==> src/rtl/dot_product_sequencer.sv <==
// Sequences one dot-product job through the downstream fixed-point FMA unit.
// Optional abort support is compiled in when SEQ_ABORT_EN is defined.
module dot_product_sequencer #(
    parameter int WIDTH     = 16,
    parameter int LEN_WIDTH = 8
) (
    input  logic                 clk_in,
    input  logic                 rst_n_in,
    input  logic                 start_in,
    input  logic [LEN_WIDTH-1:0] length_in,
    input  logic [WIDTH-1:0]     bias_in,
    input  logic [WIDTH-1:0]     a_data_in,
    input  logic [WIDTH-1:0]     b_data_in,
    input  logic                 pair_valid_in,
    output logic                 pair_ready_out,
    output logic [WIDTH-1:0]     fma_a_out,
    output logic [WIDTH-1:0]     fma_b_out,
    output logic [WIDTH-1:0]     fma_c_out,
    output logic                 fma_a_valid_out,
    output logic                 fma_b_valid_out,
    output logic                 fma_c_valid_out,
    output logic                 fma_compute_out,
    input  logic [WIDTH-1:0]     fma_result_in,
    output logic [WIDTH-1:0]     result_out,
    output logic                 result_valid_out,
    output logic                 busy_out
`ifdef SEQ_ABORT_EN
    ,
    input  logic                 abort_in,
    output logic                 aborted_out
`endif
);

    localparam logic [1:0] ST_IDLE   = 2'd0;
    localparam logic [1:0] ST_RUN    = 2'd1;
    localparam logic [1:0] ST_FINISH = 2'd2;

    logic [1:0]           state_q, state_d;
    logic [LEN_WIDTH-1:0] remaining_q, remaining_d;
    logic [WIDTH-1:0]     bias_q, bias_d;
    logic                 first_q, first_d;
    logic                 zero_len_q, zero_len_d;
    logic [WIDTH-1:0]     result_q, result_d;
    logic                 result_valid_q, result_valid_d;
    logic                 abort_req;
    logic                 fire;

`ifdef SEQ_ABORT_EN
    logic aborted_q, aborted_d;

    assign abort_req = abort_in;

    always_comb begin
        aborted_d = (state_q == ST_RUN) && abort_in;
    end

    always_ff @(posedge clk_in or negedge rst_n_in) begin
        if (!rst_n_in) begin
            aborted_q <= 1'b0;
        end else begin
            aborted_q <= aborted_d;
        end
    end

    assign aborted_out = aborted_q;
`else
    assign abort_req = 1'b0;
`endif

    always_comb begin
        state_d         = state_q;
        remaining_d     = remaining_q;
        bias_d          = bias_q;
        first_d         = first_q;
        zero_len_d      = zero_len_q;
        result_d        = result_q;
        result_valid_d  = 1'b0;
        pair_ready_out  = 1'b0;
        fire            = 1'b0;
        fma_a_out       = '0;
        fma_b_out       = '0;
        fma_c_out       = '0;
        fma_a_valid_out = 1'b0;
        fma_b_valid_out = 1'b0;
        fma_c_valid_out = 1'b0;
        fma_compute_out = 1'b0;

        case (state_q)
            ST_IDLE: begin
                if (start_in) begin
                    bias_d = bias_in;
                    if (length_in != '0) begin
                        remaining_d = length_in;
                        first_d     = 1'b1;
                        zero_len_d  = 1'b0;
                        state_d     = ST_RUN;
                    end else begin
                        zero_len_d  = 1'b1;
                        state_d     = ST_FINISH;
                    end
                end
            end

            ST_RUN: begin
                fma_a_out = a_data_in;
                fma_b_out = b_data_in;
                fma_c_out = bias_q;
                if (abort_req) begin
                    // Abort wins over a pair offered in the same cycle.
                    state_d = ST_IDLE;
                end else begin
                    pair_ready_out  = 1'b1;
                    fire            = pair_valid_in;
                    fma_a_valid_out = fire;
                    fma_b_valid_out = fire;
                    fma_compute_out = fire;
                    fma_c_valid_out = fire && first_q;
                    if (fire) begin
                        first_d     = 1'b0;
                        remaining_d = remaining_q - LEN_WIDTH'(1);
                        if (remaining_q == LEN_WIDTH'(1)) begin
                            state_d = ST_FINISH;
                        end
                    end
                end
            end

            ST_FINISH: begin
                // The FMA registered the final sum on the last fire edge.
                result_d       = zero_len_q ? bias_q : fma_result_in;
                result_valid_d = 1'b1;
                zero_len_d     = 1'b0;
                state_d        = ST_IDLE;
            end

            default: begin
                state_d = ST_IDLE;
            end
        endcase
    end

    always_ff @(posedge clk_in or negedge rst_n_in) begin
        if (!rst_n_in) begin
            state_q        <= ST_IDLE;
            remaining_q    <= '0;
            bias_q         <= '0;
            first_q        <= 1'b0;
            zero_len_q     <= 1'b0;
            result_q       <= '0;
            result_valid_q <= 1'b0;
        end else begin
            state_q        <= state_d;
            remaining_q    <= remaining_d;
            bias_q         <= bias_d;
            first_q        <= first_d;
            zero_len_q     <= zero_len_d;
            result_q       <= result_d;
            result_valid_q <= result_valid_d;
        end
    end

    assign result_out       = result_q;
    assign result_valid_out = result_valid_q;
    assign busy_out         = (state_q != ST_IDLE);

endmodule

==> config.mk <==
export PLATFORM = asap7
export DESIGN_NAME = dot_product_sequencer
export DESIGN_NICKNAME = d
export VERILOG_FILES = /design/src/rtl/dot_product_sequencer.sv
export SDC_FILE = /design/constraint.sdc
export NUM_CORES = 1
export LEC_CHECK = 0
export BUFFER_PORTS_ARGS = -buffer_cell BUFx2_ASAP7_75t_R
export CAP_MARGIN = 5
export CORE_MARGIN = 1
export CORE_UTILIZATION = 49
export CORNER = BC
export CTS_CLUSTER_DIAMETER = 50
export DETAILED_ROUTE_END_ITERATION = 16
export GPL_TIMING_DRIVEN = 0
export PLACE_DENSITY = 0.83
export SLEW_MARGIN = 5
export SYNTH_ARGS = -nofsm -noshare
export SYNTH_HDL_FRONTEND = slang
export SYNTH_SLANG_ARGS = --single-unit
==> constraint.sdc <==
# times in ps, capacitances in fF
create_clock -name clk_in -period 210 [get_ports clk_in]
set_input_delay 31.5 -clock clk_in [delete_from_list [all_inputs] [get_ports clk_in]]
set_output_delay 31.5 -clock clk_in [all_outputs]
set_load 0.5 [all_outputs]
---- Yosys cells after proc, flatten, opt, wreduce, memory -nomap -nowiden ----
Cells that the tools add are included.
word-level totals
  logic and storage cells ................. 49
  input port bits ......................... 76
  output and inout bits ................... 71
  flip-flop bits (word level) ............. 45
operators by class
  muxes and demuxes ....................... 24
  add/subtract/negate cells ............... 1
  equal/unequal tests ..................... 7
  reduce and logical (&&, ||, !) cells .... 10
operator list
  operator               number
  $mux W16               4
  $mux W8                3
  $pmux W8 S2            1
  $mux W1                9
  $eq A8 B1 Y1 const B   1
  $mux W2                4
  $ne A2 B2 Y1 const B   4
  $reduce_bool A8 Y1     1
  $sub A8 B1 Y8 const B  1
  $reduce_bool A2 Y1     3
  $pmux W1 S2            2
  $pmux W2 S2            1
  $reduce_and A2 Y1      2
  $reduce_and A4 Y1      1
  $reduce_and A3 Y1      1
  $eq A2 B1 Y1 const B   1
  $eq A2 B2 Y1 const B   1
  $logic_not A2 Y1       1
  $logic_and A1 B1 Y1    1

---- Logic depth before layout (Yosys ltp) ----
Gate-level depths: netlist of run 1.
  word-level depth ........................ 4
  gate-level depth with buffers ........... 7
  mapped depth without buffers ............ 5

---- Worst setup path before layout of run 1 ----
OpenSTA, ideal clock, no wires.
  path type ............................... register -> output
  start ................................... reg state_q[0]
  end ..................................... out fma_c_out[10]
  required time ........................... 178.5 ps
  slack ................................... 39.0 ps
  buffers on the path ..................... 2
  stages on the path, launching flop included .. 6
  arrival ................................. 139.5 ps
  path through ............................ DFFASRHQNx1 -> BUFx6f -> INVx4 -> NAND2x1 -> BUFx2 -> NOR2x1
between the ends
  cells in the longest elaborated chain, start to end .. 2
RTL lines
  item                      RTL line  text
  start: declaration        38        logic [1:0] state_q, state_d;
  start signal: assignment  152       state_q <= state_d;
  $eq A2 B1 Y1              88        case (state_q)
  $mux W16                  88
  end: declaration          18        output logic [WIDTH-1:0] fma_c_out,
No other way between the ends.

---- Worst setup path after layout of run 1 ----
  start ................................... reg state_q[0]
  end ..................................... out fma_b_out[0]
between the ends
  cells in the longest elaborated chain, start to end .. 2
RTL lines
  item              RTL line  text
  $eq A2 B1 Y1      88
  $mux W16          88
  end: declaration  17        output logic [WIDTH-1:0] fma_b_out,
No other way between the ends.

==> metrics.md, run 1 <==
| Metric | Value |
|---|---|
| Layout area overhead | 48.8% |
| Ys async rst share | 1.00 |
| Yosys reg bits | 45 |
| Leak | 39.6 nW |
| Share of post-route cells with drive strength above 1 | 0.480 |
| Clock Tree Buf Depth | 2 |
| Pre-CTS WS | 9.61 ps |
| Sequential cell area fraction in the yosys report | 0.425 |
| Wire length on M3 | 521 µm |
| Maxcap violations | 0 |
| Global placer's final weighted congestion | 0.564 |
| HP Class | input pin to flip-flop |
| Critical path depth in cells | 6 |
| CP Launch Point | state_q[0] |
| R2R cell count | 8 |
| Post-synth top flop | DFFASRHQNx1 |
| Die width | 11.1 µm |
| Measured slew at the worst slew-check pin | 149 ps |
| Crit-path most repeated cell | BUFx6f |
| Arrival time worst endpoint | 181 ps |
| Syn Inst Count | 294 |
| Critical path, cell by cell | BUFx6f -> INVx6 -> BUFx12f -> BUFx6f -> AND3x1 -> BUFx3 |
| Crit path largest cell delay | 50 ps |
| 1st-iter DRT viols | 59 |
| Count of final hold-check violations | 0 |
| GRT Util Overall | 0.100 |
| N_diodes | 0 |
| Pwr/cell area | 33300 nW/µm² |
| Status | finished, violations left |
| CTS root buffer | BUFx2 |
| Syn Area/Cell | 0.137 µm² |
| Worst skew pair latency | 41 ps |
| Worst EP required | 179 ps |
| Synth unique cells | 31 |
| CTS tree | done |
| Final #Nets | 602 |
| # IOs | 147 |
| Failing checks | negative setup slack |
| Final TNS setup | -18.1 ps |
| Slowest cell on crit path | DFFASRHQNx1 |
| Clock sinks | 45 |
| Synthesized cell area | 40.2 µm² |
| Core Area | 80.4 µm² |
| Max Clk Rate | 4.71 GHz |
| Fin crit period | 212 ps |
| Die area | 122 µm² |
| Wire per inst | 1.79 µm |
| Element type at the critical path end | primary output |
| DRT Wirelength | 1.06 mm |
| Die Height | 11.1 µm |
| Reg clk slew, reported paths | 29 ps |
| Max-slew violations | 0 |
| Gr ovfl total | 0 |
| Total vias in the final route | 3796 |
| Worst setup SP type | flip-flop |
| PnR worst setup slack | -2.21 ps |
| DP HPWL | 823 µm |
| Htree depth | 2 |
| RSZ-0062 raised after global routing | yes |
| Worst setup path endpoint | fma_b_out[0] |
| Slew HR | 0.535 |
| CP Max Fanout | 6 |
| Worst Clk Skew | 3.46 ps |
| Buf/Inv on CP | 5 |
| Finished Core Util | 0.744 |
| Starting Density | 0.500 |
| Global-route wire length before repair | 1.60 mm |
| WS Path Type | flip-flop to primary output |
| Drt pass-1 iters | 4 |
| Largest net degree at the start of global routing | 46 |
| Number of port buffers | 146 |
| Worst r2r src | state_q[1] |
| Antenna-violating nets left | 0 |
| Worst R2R Setup Slack | 17 ps |
| DR DRC count | 0 |
| Final-report setup violation count | 24 |
| Final period util | 1.01 |
| Warnings from Yosys | 1 |
| Vias in the first global route | 3492 |
| Maximum VDD drop | 7.77 mV |
| M2 WL | 331 µm |
| Num rows | 33 |
| CP delay by family, top | buffers and inverters |
| DR vias/cell | 6.40 |
| CTS Buf Count | 5 |
| Worst reg2reg endpoint | result_out[6] |
| Detail Route M4 WL | 135 µm |
-- worst min path at each step --
stage,start,end,slack [ps],cells past startpoint
finish,length_in[1],remaining_q[1],2,3
floorplan,rst_n_in,bias_q[0],15,0
global placement,result_out[5],result_out[5],39,1
CTS,bias_in[15],bias_q[15],0.01,2
global route,length_in[1],remaining_q[1],0.6,3
detailed placement,first_q,first_q,39,1
-- timing repair --
action / CTS / global route
setup endpoints to repair: 53 / 42
pin swaps: 1 / 0
endpoints found under the hold margin: 8 / 10
setup buffers: 9 / 3
resized for setup: 28 / 34
hold buffers: 8 / 10
gates cloned: 0 / 6
-- sequential cells by signal, indices dropped and copies added (netlist names) --
signal            cells
result_out           16
bias_q               16
first_q               1
zero_len_q            1
state_q               2
remaining_q           8
result_valid_out      1
-- cell families (layout without fill, tap and decap cells) --
kind of cell,Yosys count,in the layout,synth area share
compound gates,75,75,0.215
flops,45,45,0.425
simple gates,116,116,0.262
other cells,1,45,0.00109
buf+inv,57,246,0.0966
-- Yosys cell counts (all sizes together), types with 5 or more instances --
cell	number	area share
NOR2	32	0.070
OR3	5	0.011
AOI22	6	0.022
AND2	7	0.015
AND4	6	0.015
OA211	17	0.049
OAI22	5	0.018
AND3	39	0.085
OA21	5	0.013
AO21	17	0.037
INV	32	0.040
DFFASRHQN	45	0.42
BUF	25	0.057
NAND2	20	0.046
AOI21	18	0.052
-- area by class of cell --
type / count / area, µm²
sequential: 45 / 17.1
fill: 434 / 20.6
tap: 66 / 1.92
clock inverter: 2 / 0.160
tie: 45 / 1.97
buffer: 24 / 3.19
clock buffer: 6 / 0.539
multi-input combinational: 191 / 19.2
inverter: 32 / 1.62
timing repair buffer: 182 / 14.1
-- placed cells by master (no fill, tap or decap), types with 2 or more instances in the layout --
cell type and n:
AO21x1 17, OA211x2 17, TIEHIx1 45, BUFx12f 4
OA21x2 5, AND4x1 6, AND3x1 38, OR3x1 5
NOR2x1 32, BUFx2 152, BUFx4f 5, INVx4 2
AOI22x1 6, BUFx3 41, OA22x2 2, BUFx6f 9
NAND2x1 17, AOI21x1 18, NAND2x2 3, OR4x1 3
DFFASRHQNx1 45, AO32x1 3, OAI22x1 5, INVx1 29
AND2x2 7
-- report_power, final --
group | switching [mW] | internal [mW] | total (mW)
sequential | 0.119 | 0.458 | 0.577
clock | 0.107 | 0.0599 | 0.167
combinational | 0.532 | 0.717 | 1.25
-- worst reg2reg max path: stages (launching register included) --
cell and delay, ps:
DFFASRHQNx1 46, BUFx6f 18, BUFx3 19, INVx8 9
NAND2x2 22, INVx4 13, BUFx6f 17, OA211x2 28
AOI21x1 10
-- routing by layer --
metal	track usage	up-vias	share of wire
M4	0.0407	96	0.13
M3	0.206	331	0.49
M1	-	1425	-
M6	0	0	0
M7	0	-	0
M2	0.203	1944	0.31
M5	0.0437	0	0.068
-- metrics by stage --
step / hold WS (ps) / cell area [µm²] / total power, mW / instances
6_report: 2.47 / 59.8 / 1.99 / 593
5_1_grt: 0.647 / 59.8 / 2.06 / 593
4_1_cts: 0.0132 / 57.5 / 1.88 / 575
3_5_place_dp: 39.5 / 54.6 / 1.62 / 550
3_3_place_gp: 39.2 / 54.6 / 1.60 / 550
2_1_floorplan: 14.6 / 42.1 / 1.29 / 338
(Power assumes the default switching activity.)
==> run 2: changes to the inputs <==
- CAP_MARGIN: 5 -> 30
- CTS_BUF_LIST: unset -> BUFx16f_ASAP7_75t_R
==> run 2 against run 1 <==
  * The run now ends clean
  * Register-to-register slack gained 12 ps
  * Sequential share of layout area grew 1.4 points
  * Cell count shrank 5.4%
  * Core utilization shrank 3.4 points
  * Hold slack gained 9.4 ps
  * Clock power grew 110%
  * Final area shrank 4.6%
  * First-iteration DRC count grew 56%
  * Largest power group unchanged
==> metrics.md, run 2 (synthesized netlist as in run 1, its figures left out) <==
| Metric | Value |
|---|---|
| Fin crit period | 205 ps (was 212 ps) |
| DP HPWL | 823 µm (unchanged) |
| Slowest cell on crit path | DFFASRHQNx1 (unchanged) |
| Gate power share | 0.534 (was 0.627) |
| Pwr/cell area | 35200 nW/µm² (was 33300 nW/µm²) |
| CTS Buf Count | 5 (unchanged) |
| Arrival time worst endpoint | 173 ps (was 181 ps) |
| WS Path Type | flip-flop to primary output (unchanged) |
| CTS tree | done (unchanged) |
| Min-delay src | bias_in[14] (was length_in[1]) |
| Worst EP required | 179 ps (about the same) |
| Clock sinks | 45 (unchanged) |
| CTS root buffer | BUFx16f (was BUFx2) |
| Pint | 1.27 mW (was 1.24 mW) |
| DRT Wirelength | 1.00 mm (was 1.06 mm) |
| Max Clk Rate | 4.88 GHz (was 4.71 GHz) |
| Net switching power | 0.741 mW (was 0.758 mW) |
| N_diodes | 0 (unchanged) |
| Starting Density | 0.500 (unchanged) |
| DR vias/cell | 6.35 (was 6.40) |
| Largest net degree at the start of global routing | 46 (unchanged) |
| Final TNS setup | 0 ps (was -18.1 ps) |
| Maximum VDD drop | 10.5 mV (was 7.77 mV) |
| Die Height | 11.1 µm (unchanged) |
| Critical path depth in cells | 6 (unchanged) |
| Most frequent cells in the layout | BUFx2, DFFASRHQNx1, TIEHIx1 (unchanged) |
| Layout area overhead | 41.9% (was 48.8%) |
| HP Class | input pin to flip-flop (unchanged) |
| Clock Tree Buf Depth | 2 (unchanged) |
| Clock Power Share | 0.177 (was 0.084) |
| Global placer's final weighted congestion | 0.564 (unchanged) |
| Buf/Inv on CP | 5 (unchanged) |
| Worst reg2reg endpoint | remaining_q[6] (was result_out[6]) |
| Core Area | 80.4 µm² (unchanged) |
| Wire per inst | 1.79 µm (about the same) |
| Power Total | 2.01 mW (was 1.99 mW) |
| Net Sw Frac | 0.369 (was 0.380) |
| Final instance area | 57.0 µm² (was 59.8 µm²) |
| Num rows | 33 (unchanged) |
| Final period util | 0.975 (was 1.01) |
| Antenna-violating nets left | 0 (unchanged) |
| Slew HR | 0.532 (was 0.535) |
| Number of port buffers | 146 (unchanged) |
| Crit-path most repeated cell | BUFx6f (unchanged) |
| GRT Util Overall | 0.0994 (was 0.100) |
| Worst setup SP type | flip-flop (unchanged) |
| 1st-iter DRT viols | 92 (was 59) |
| Global-route wire length before repair | 1.58 mm (was 1.60 mm) |
| Leak | 35.6 nW (was 39.6 nW) |
| Status | complete, no violations (was finished, violations left) |
| Die area | 122 µm² (unchanged) |
| Critical path, cell by cell | BUFx6f -> INVx4 -> BUFx6f -> BUFx3 -> AND3x1 -> BUFx2 (was BUFx6f -> INVx6 -> BUFx12f -> BUFx6f -> AND3x1 -> BUFx3) |
| Vias in the first global route | 3419 (was 3492) |
| Worst setup path endpoint | fma_a_out[0] (was fma_b_out[0]) |
| Reg clk slew, reported paths | 10 ps (was 29 ps) |
| DR DRC count | 0 (unchanged) |
| Die width | 11.1 µm (unchanged) |
| Finished Core Util | 0.709 (was 0.744) |
| Worst Clk Skew | 2.04 ps (was 3.46 ps) |
| Drt pass-1 iters | 4 (unchanged) |
| Total vias in the final route | 3563 (was 3796) |
| Gr ovfl total | 0 (unchanged) |
| Maxcap violations | 0 (unchanged) |
| Final #Nets | 570 (was 602) |
| R2R cell count | 7 (was 8) |
| Element type at the critical path end | primary output (unchanged) |
| Final-report setup violation count | 0 (was 24) |
| Seq pwr share | 0.289 (about the same) |
| Commonest non-fill, non-tap cell in the layout | BUFx2 (unchanged) |
| Htree depth | 2 (unchanged) |
| RSZ-0062 raised after global routing | no (was yes) |
| CP Max Fanout | 10 (was 6) |
| Max-slew violations | 0 (unchanged) |
| # IOs | 147 (unchanged) |
| Share of post-route cells with drive strength above 1 | 0.444 (was 0.480) |
| Count of final hold-check violations | 0 (unchanged) |
| Worst r2r src | state_q[0] (was state_q[1]) |
| Worst skew pair latency | 33 ps (was 41 ps) |
| Measured slew at the worst slew-check pin | 150 ps (was 149 ps) |
| Crit path largest cell delay | 45 ps (was 50 ps) |
| Worst R2R Setup Slack | 29 ps (was 17 ps) |
| CP Launch Point | state_q[0] (unchanged) |
| CP delay by family, top | buffers and inverters (unchanged) |
| Placed Instance Area | 54.6 µm² (unchanged) |
[run 2: metrics by stage]
stage	cells	hold WS, ps	setup WS [ps]
after floorplan	338	14.6	39.0
after global placement	550	39.2	11.2
after detailed placement	550	39.5	9.61
after CTS	559	12.4	1.70
after global routing	561	11.6	0.372
final	561	11.9	5.21
[run 2: power by group through the flow]
stage	Clock [mW]	Sequential, mW	Combinational (mW)
floorplan	0	0.569	0.723
global placement	0	0.583	1.02
detailed placement	0	0.586	1.03
CTS	0.356	0.580	1.06
global route	0.367	0.587	1.12
finish	0.356	0.580	1.07
[run 2: layout make-up]
cell class / instances / area (µm²)
clock buffers: 5 / 1.60
clock inverters: 3 / 0.219
flip-flops and latches: 45 / 17.1
tie cells: 45 / 1.97
repair buffers: 150 / 11.0
inverters: 32 / 1.59
well taps: 66 / 1.92
fillers: 459 / 23.4
plain buffers: 24 / 2.41
multi-input cells: 191 / 19.2
[run 2: what timing repair did]
item | in CTS | in global routing
setup endpoints to repair | 50 | 18
setup buffers | 2 | 2
pin swaps | 0 | 1
hold buffers | 0 | 0
resized for setup | 9 | 2
[run 2: worst min-delay path by stage]
stage	depth (start not counted)	end
detailed placement	1	first_q
finish	2	bias_q[14]
CTS	2	bias_q[1]
global route	2	bias_q[1]
floorplan	0	bias_q[0]
global placement	1	result_out[5]
[run 2: layer usage]
layer  track usage  routed length [µm]  vias to the layer above
M7               0                   0                        -
M4          0.0417                 125                       92
M1               -                   -                     1361
M3           0.202                 483                      321
M6               0                   0                        0
M2           0.202                 323                     1789
M5          0.0427                  70                        0
[run 2: worst reg2reg max path, stage delays in order (launching register included)]
cell	delay, ps
DFFASRHQNx1	45
BUFx6f	18
BUFx3	19
AND2x2	22
AOI21x1	13
OR3x1	16
BUFx6f	15
OA22x2	19
==> run 3: changes to the inputs <==
- CORE_UTILIZATION: 49 -> 52
- PLACE_DENSITY: 0.83 -> 0.87
- clock period: 210 -> 261 ps (I/O delays scaled with it)
==> run 3 against run 2 <==
  * Setup slack improved by 11 ps
  * Via count decreased by 2.3%
  * Hold slack better by 8.7 ps
  * Non-clock buffer count shrank 3
  * Flip-flop and latch count did not move
  * Largest power group unchanged
==> metrics.md, run 3 (synthesized netlist as in run 1, its figures left out) <==
| Metric | Value |
|---|---|
| DRT Wirelength | 968 µm (was 1.00 mm) |
| Postcts setup bufs | 0 (was 2) |
| Gr ovfl total | 0 (unchanged) |
| CTS root buffer | BUFx16f (unchanged) |
| Wire per inst | 1.74 µm (was 1.79 µm) |
| Number of port buffers | 146 (unchanged) |
| Die area | 116 µm² (was 122 µm²) |
| Element type at the critical path end | primary output (unchanged) |
| Global placer's final weighted congestion | 0.563 (was 0.564) |
| Worst setup SP type | flip-flop (unchanged) |
| 1st-iter DRT viols | 87 (was 92) |
| Leak | 34.9 nW (was 35.6 nW) |
| Final period util | 0.936 |
| DR DRC count | 0 (unchanged) |
| Clock Tree Buf Depth | 2 (unchanged) |
| Final TNS setup | 0 ps (unchanged) |
| CTS Buf Count | 5 (unchanged) |
| CTS tree | done (unchanged) |
| Status | complete, no violations (unchanged) |
| Worst reg2reg endpoint | remaining_q[3] (was remaining_q[6]) |
| # IOs | 147 (unchanged) |
| WS Path Type | flip-flop to primary output (unchanged) |
| Net switching power | 0.585 mW (was 0.741 mW) |
| Clock sinks | 45 (unchanged) |
| Core Area | 75.6 µm² (was 80.4 µm²) |
| DR vias/cell | 6.26 (was 6.35) |
| # resized after CTS | 0 (was 9) |
| Global-route wire length before repair | 1.53 mm (was 1.58 mm) |
| CTS Hold Bufs | 0 (unchanged) |
| Htree depth | 2 (unchanged) |
| Net Sw Frac | 0.370 (was 0.369) |
| Vias in the first global route | 3389 (was 3419) |
| Arrival time worst endpoint | 205 ps (was 173 ps) |
| Finished Core Util | 0.746 (was 0.709) |
| GRT Util Overall | 0.102 (was 0.0994) |
| CP Max Fanout | 10 (unchanged) |
| Share of post-route cells with drive strength above 1 | 0.439 (was 0.444) |
| Maxcap violations | 0 (unchanged) |
| Drt pass-1 iters | 4 (unchanged) |
| Num rows | 32 (was 33) |
| Slew HR | 0.515 (was 0.532) |
| Clock Power Share | 0.179 (was 0.177) |
| Die width | 10.8 µm (was 11.1 µm) |
| Gate power share | 0.525 (was 0.534) |
| Worst EP required | 222 ps (was 179 ps) |
| Hold endpoint | bias_q[3] (was bias_q[14]) |
| Pwr/cell area | 28000 nW/µm² (was 35200 nW/µm²) |
| Max-slew violations | 0 (unchanged) |
| R2R cell count | 6 (was 7) |
| Measured slew at the worst slew-check pin | 155 ps (was 150 ps) |
| N_diodes | 0 (unchanged) |
| Hold Slack | 20.6 ps (was 11.9 ps) |
| Fill cells | 417 (was 459) |
| Reg clk slew, reported paths | 9 ps (was 10 ps) |
| Layout area overhead | 40.5% (was 41.9%) |
| Worst skew pair latency | 32 ps (was 33 ps) |
| Count of final hold-check violations | 0 (unchanged) |
| Pre-CTS WS | 54.2 ps (was 9.61 ps) |
| Max Clk Rate | 4.09 GHz |
| Antenna-violating nets left | 0 (unchanged) |
| Largest net degree at the start of global routing | 46 (unchanged) |
| Worst Clk Skew | 1.95 ps (was 2.04 ps) |
| Worst r2r src | state_q[0] (unchanged) |
| Most frequent cells in the layout | BUFx2, DFFASRHQNx1, TIEHIx1 (unchanged) |
| Seq pwr share | 0.296 (was 0.289) |
| PnR worst setup slack | 16.7 ps (was 5.21 ps) |
| RSZ-0062 raised after global routing | no (unchanged) |
| DP HPWL | 803 µm (was 823 µm) |
| Total vias in the final route | 3482 (was 3563) |
| Starting Density | 0.531 (was 0.500) |
| Maximum VDD drop | 7.45 mV (was 10.5 mV) |
| Commonest non-fill, non-tap cell in the layout | BUFx2 (unchanged) |
| Fin crit period | 244 ps |
| Final-report setup violation count | 0 (unchanged) |
| Final #Nets | 567 (was 570) |
| Worst R2R Setup Slack | 81 ps (was 29 ps) |
| Hold path depth | 2 (unchanged) |
| Die Height | 10.8 µm (was 11.1 µm) |
| HP Class | input pin to flip-flop (unchanged) |
| Pint | 0.996 mW (was 1.27 mW) |
| Min-delay src | bias_in[3] (was bias_in[14]) |
==> run 3: how the worst max path moves through the flow <==
stage | start | end | slack [ps] | cells after the start
2_1_floorplan | state_q[0] | fma_c_out[10] | 82 | 5
3_3_place_gp | state_q[0] | fma_c_out[10] | 55 | 6
3_5_place_dp | state_q[0] | fma_c_out[10] | 54 | 6
4_1_cts | state_q[0] | fma_c_out[10] | 19 | 6
5_1_grt | state_q[0] | fma_c_out[7] | 10 | 6
6_report | state_q[0] | fma_c_out[7] | 17 | 6
==> run 3: per-stage QoR <==
stage / total power, mW / cells / cell area, µm²
6_report: 1.58 / 556 / 56.4
5_1_grt: 1.63 / 556 / 56.4
4_1_cts: 1.58 / 556 / 56.4
3_5_place_dp: 1.30 / 548 / 54.6
3_3_place_gp: 1.29 / 548 / 54.6
2_1_floorplan: 1.04 / 338 / 42.1
==> run 3: power groups by stage <==
stage          combinational (mW)  clock (mW)  sequential, mW
2_1_floorplan               0.582           0           0.458
3_3_place_gp                0.818           0           0.469
3_5_place_dp                0.828           0           0.470
4_1_cts                     0.832       0.286           0.467
5_1_grt                     0.866       0.292           0.473
6_report                    0.830       0.284           0.468
==> run 3: metal layers <==
| layer | routed length [µm] | track usage |
|---|---|---|
| M7 | 0 | 0 |
| M6 | 0 | 0 |
| M5 | 74 | 0.0426 |
| M4 | 146 | 0.0524 |
| M3 | 470 | 0.210 |
| M2 | 276 | 0.198 |
==> run 3: worst max-delay path, stage by stage, from the launching register on <==
cell	delay, ps
DFFASRHQNx1	50
BUFx6f	21
INVx4	9
NAND2x1	24
BUFx2	36
NOR2x1	13
BUFx2	15
==> run 3: final cells by class <==
cell class                 count  area, µm²  area share
inverter                      32       1.59      0.0282
clock buffer                   5       1.60      0.0284
sequential                    45       17.1       0.302
multi-input combinational    191       19.2       0.340
tap                           64       1.87      0.0331
tie                           45       1.97      0.0349
clock inverter                 3      0.219     0.00388
buffer                        25       2.29      0.0406
timing repair buffer         146       10.6       0.189
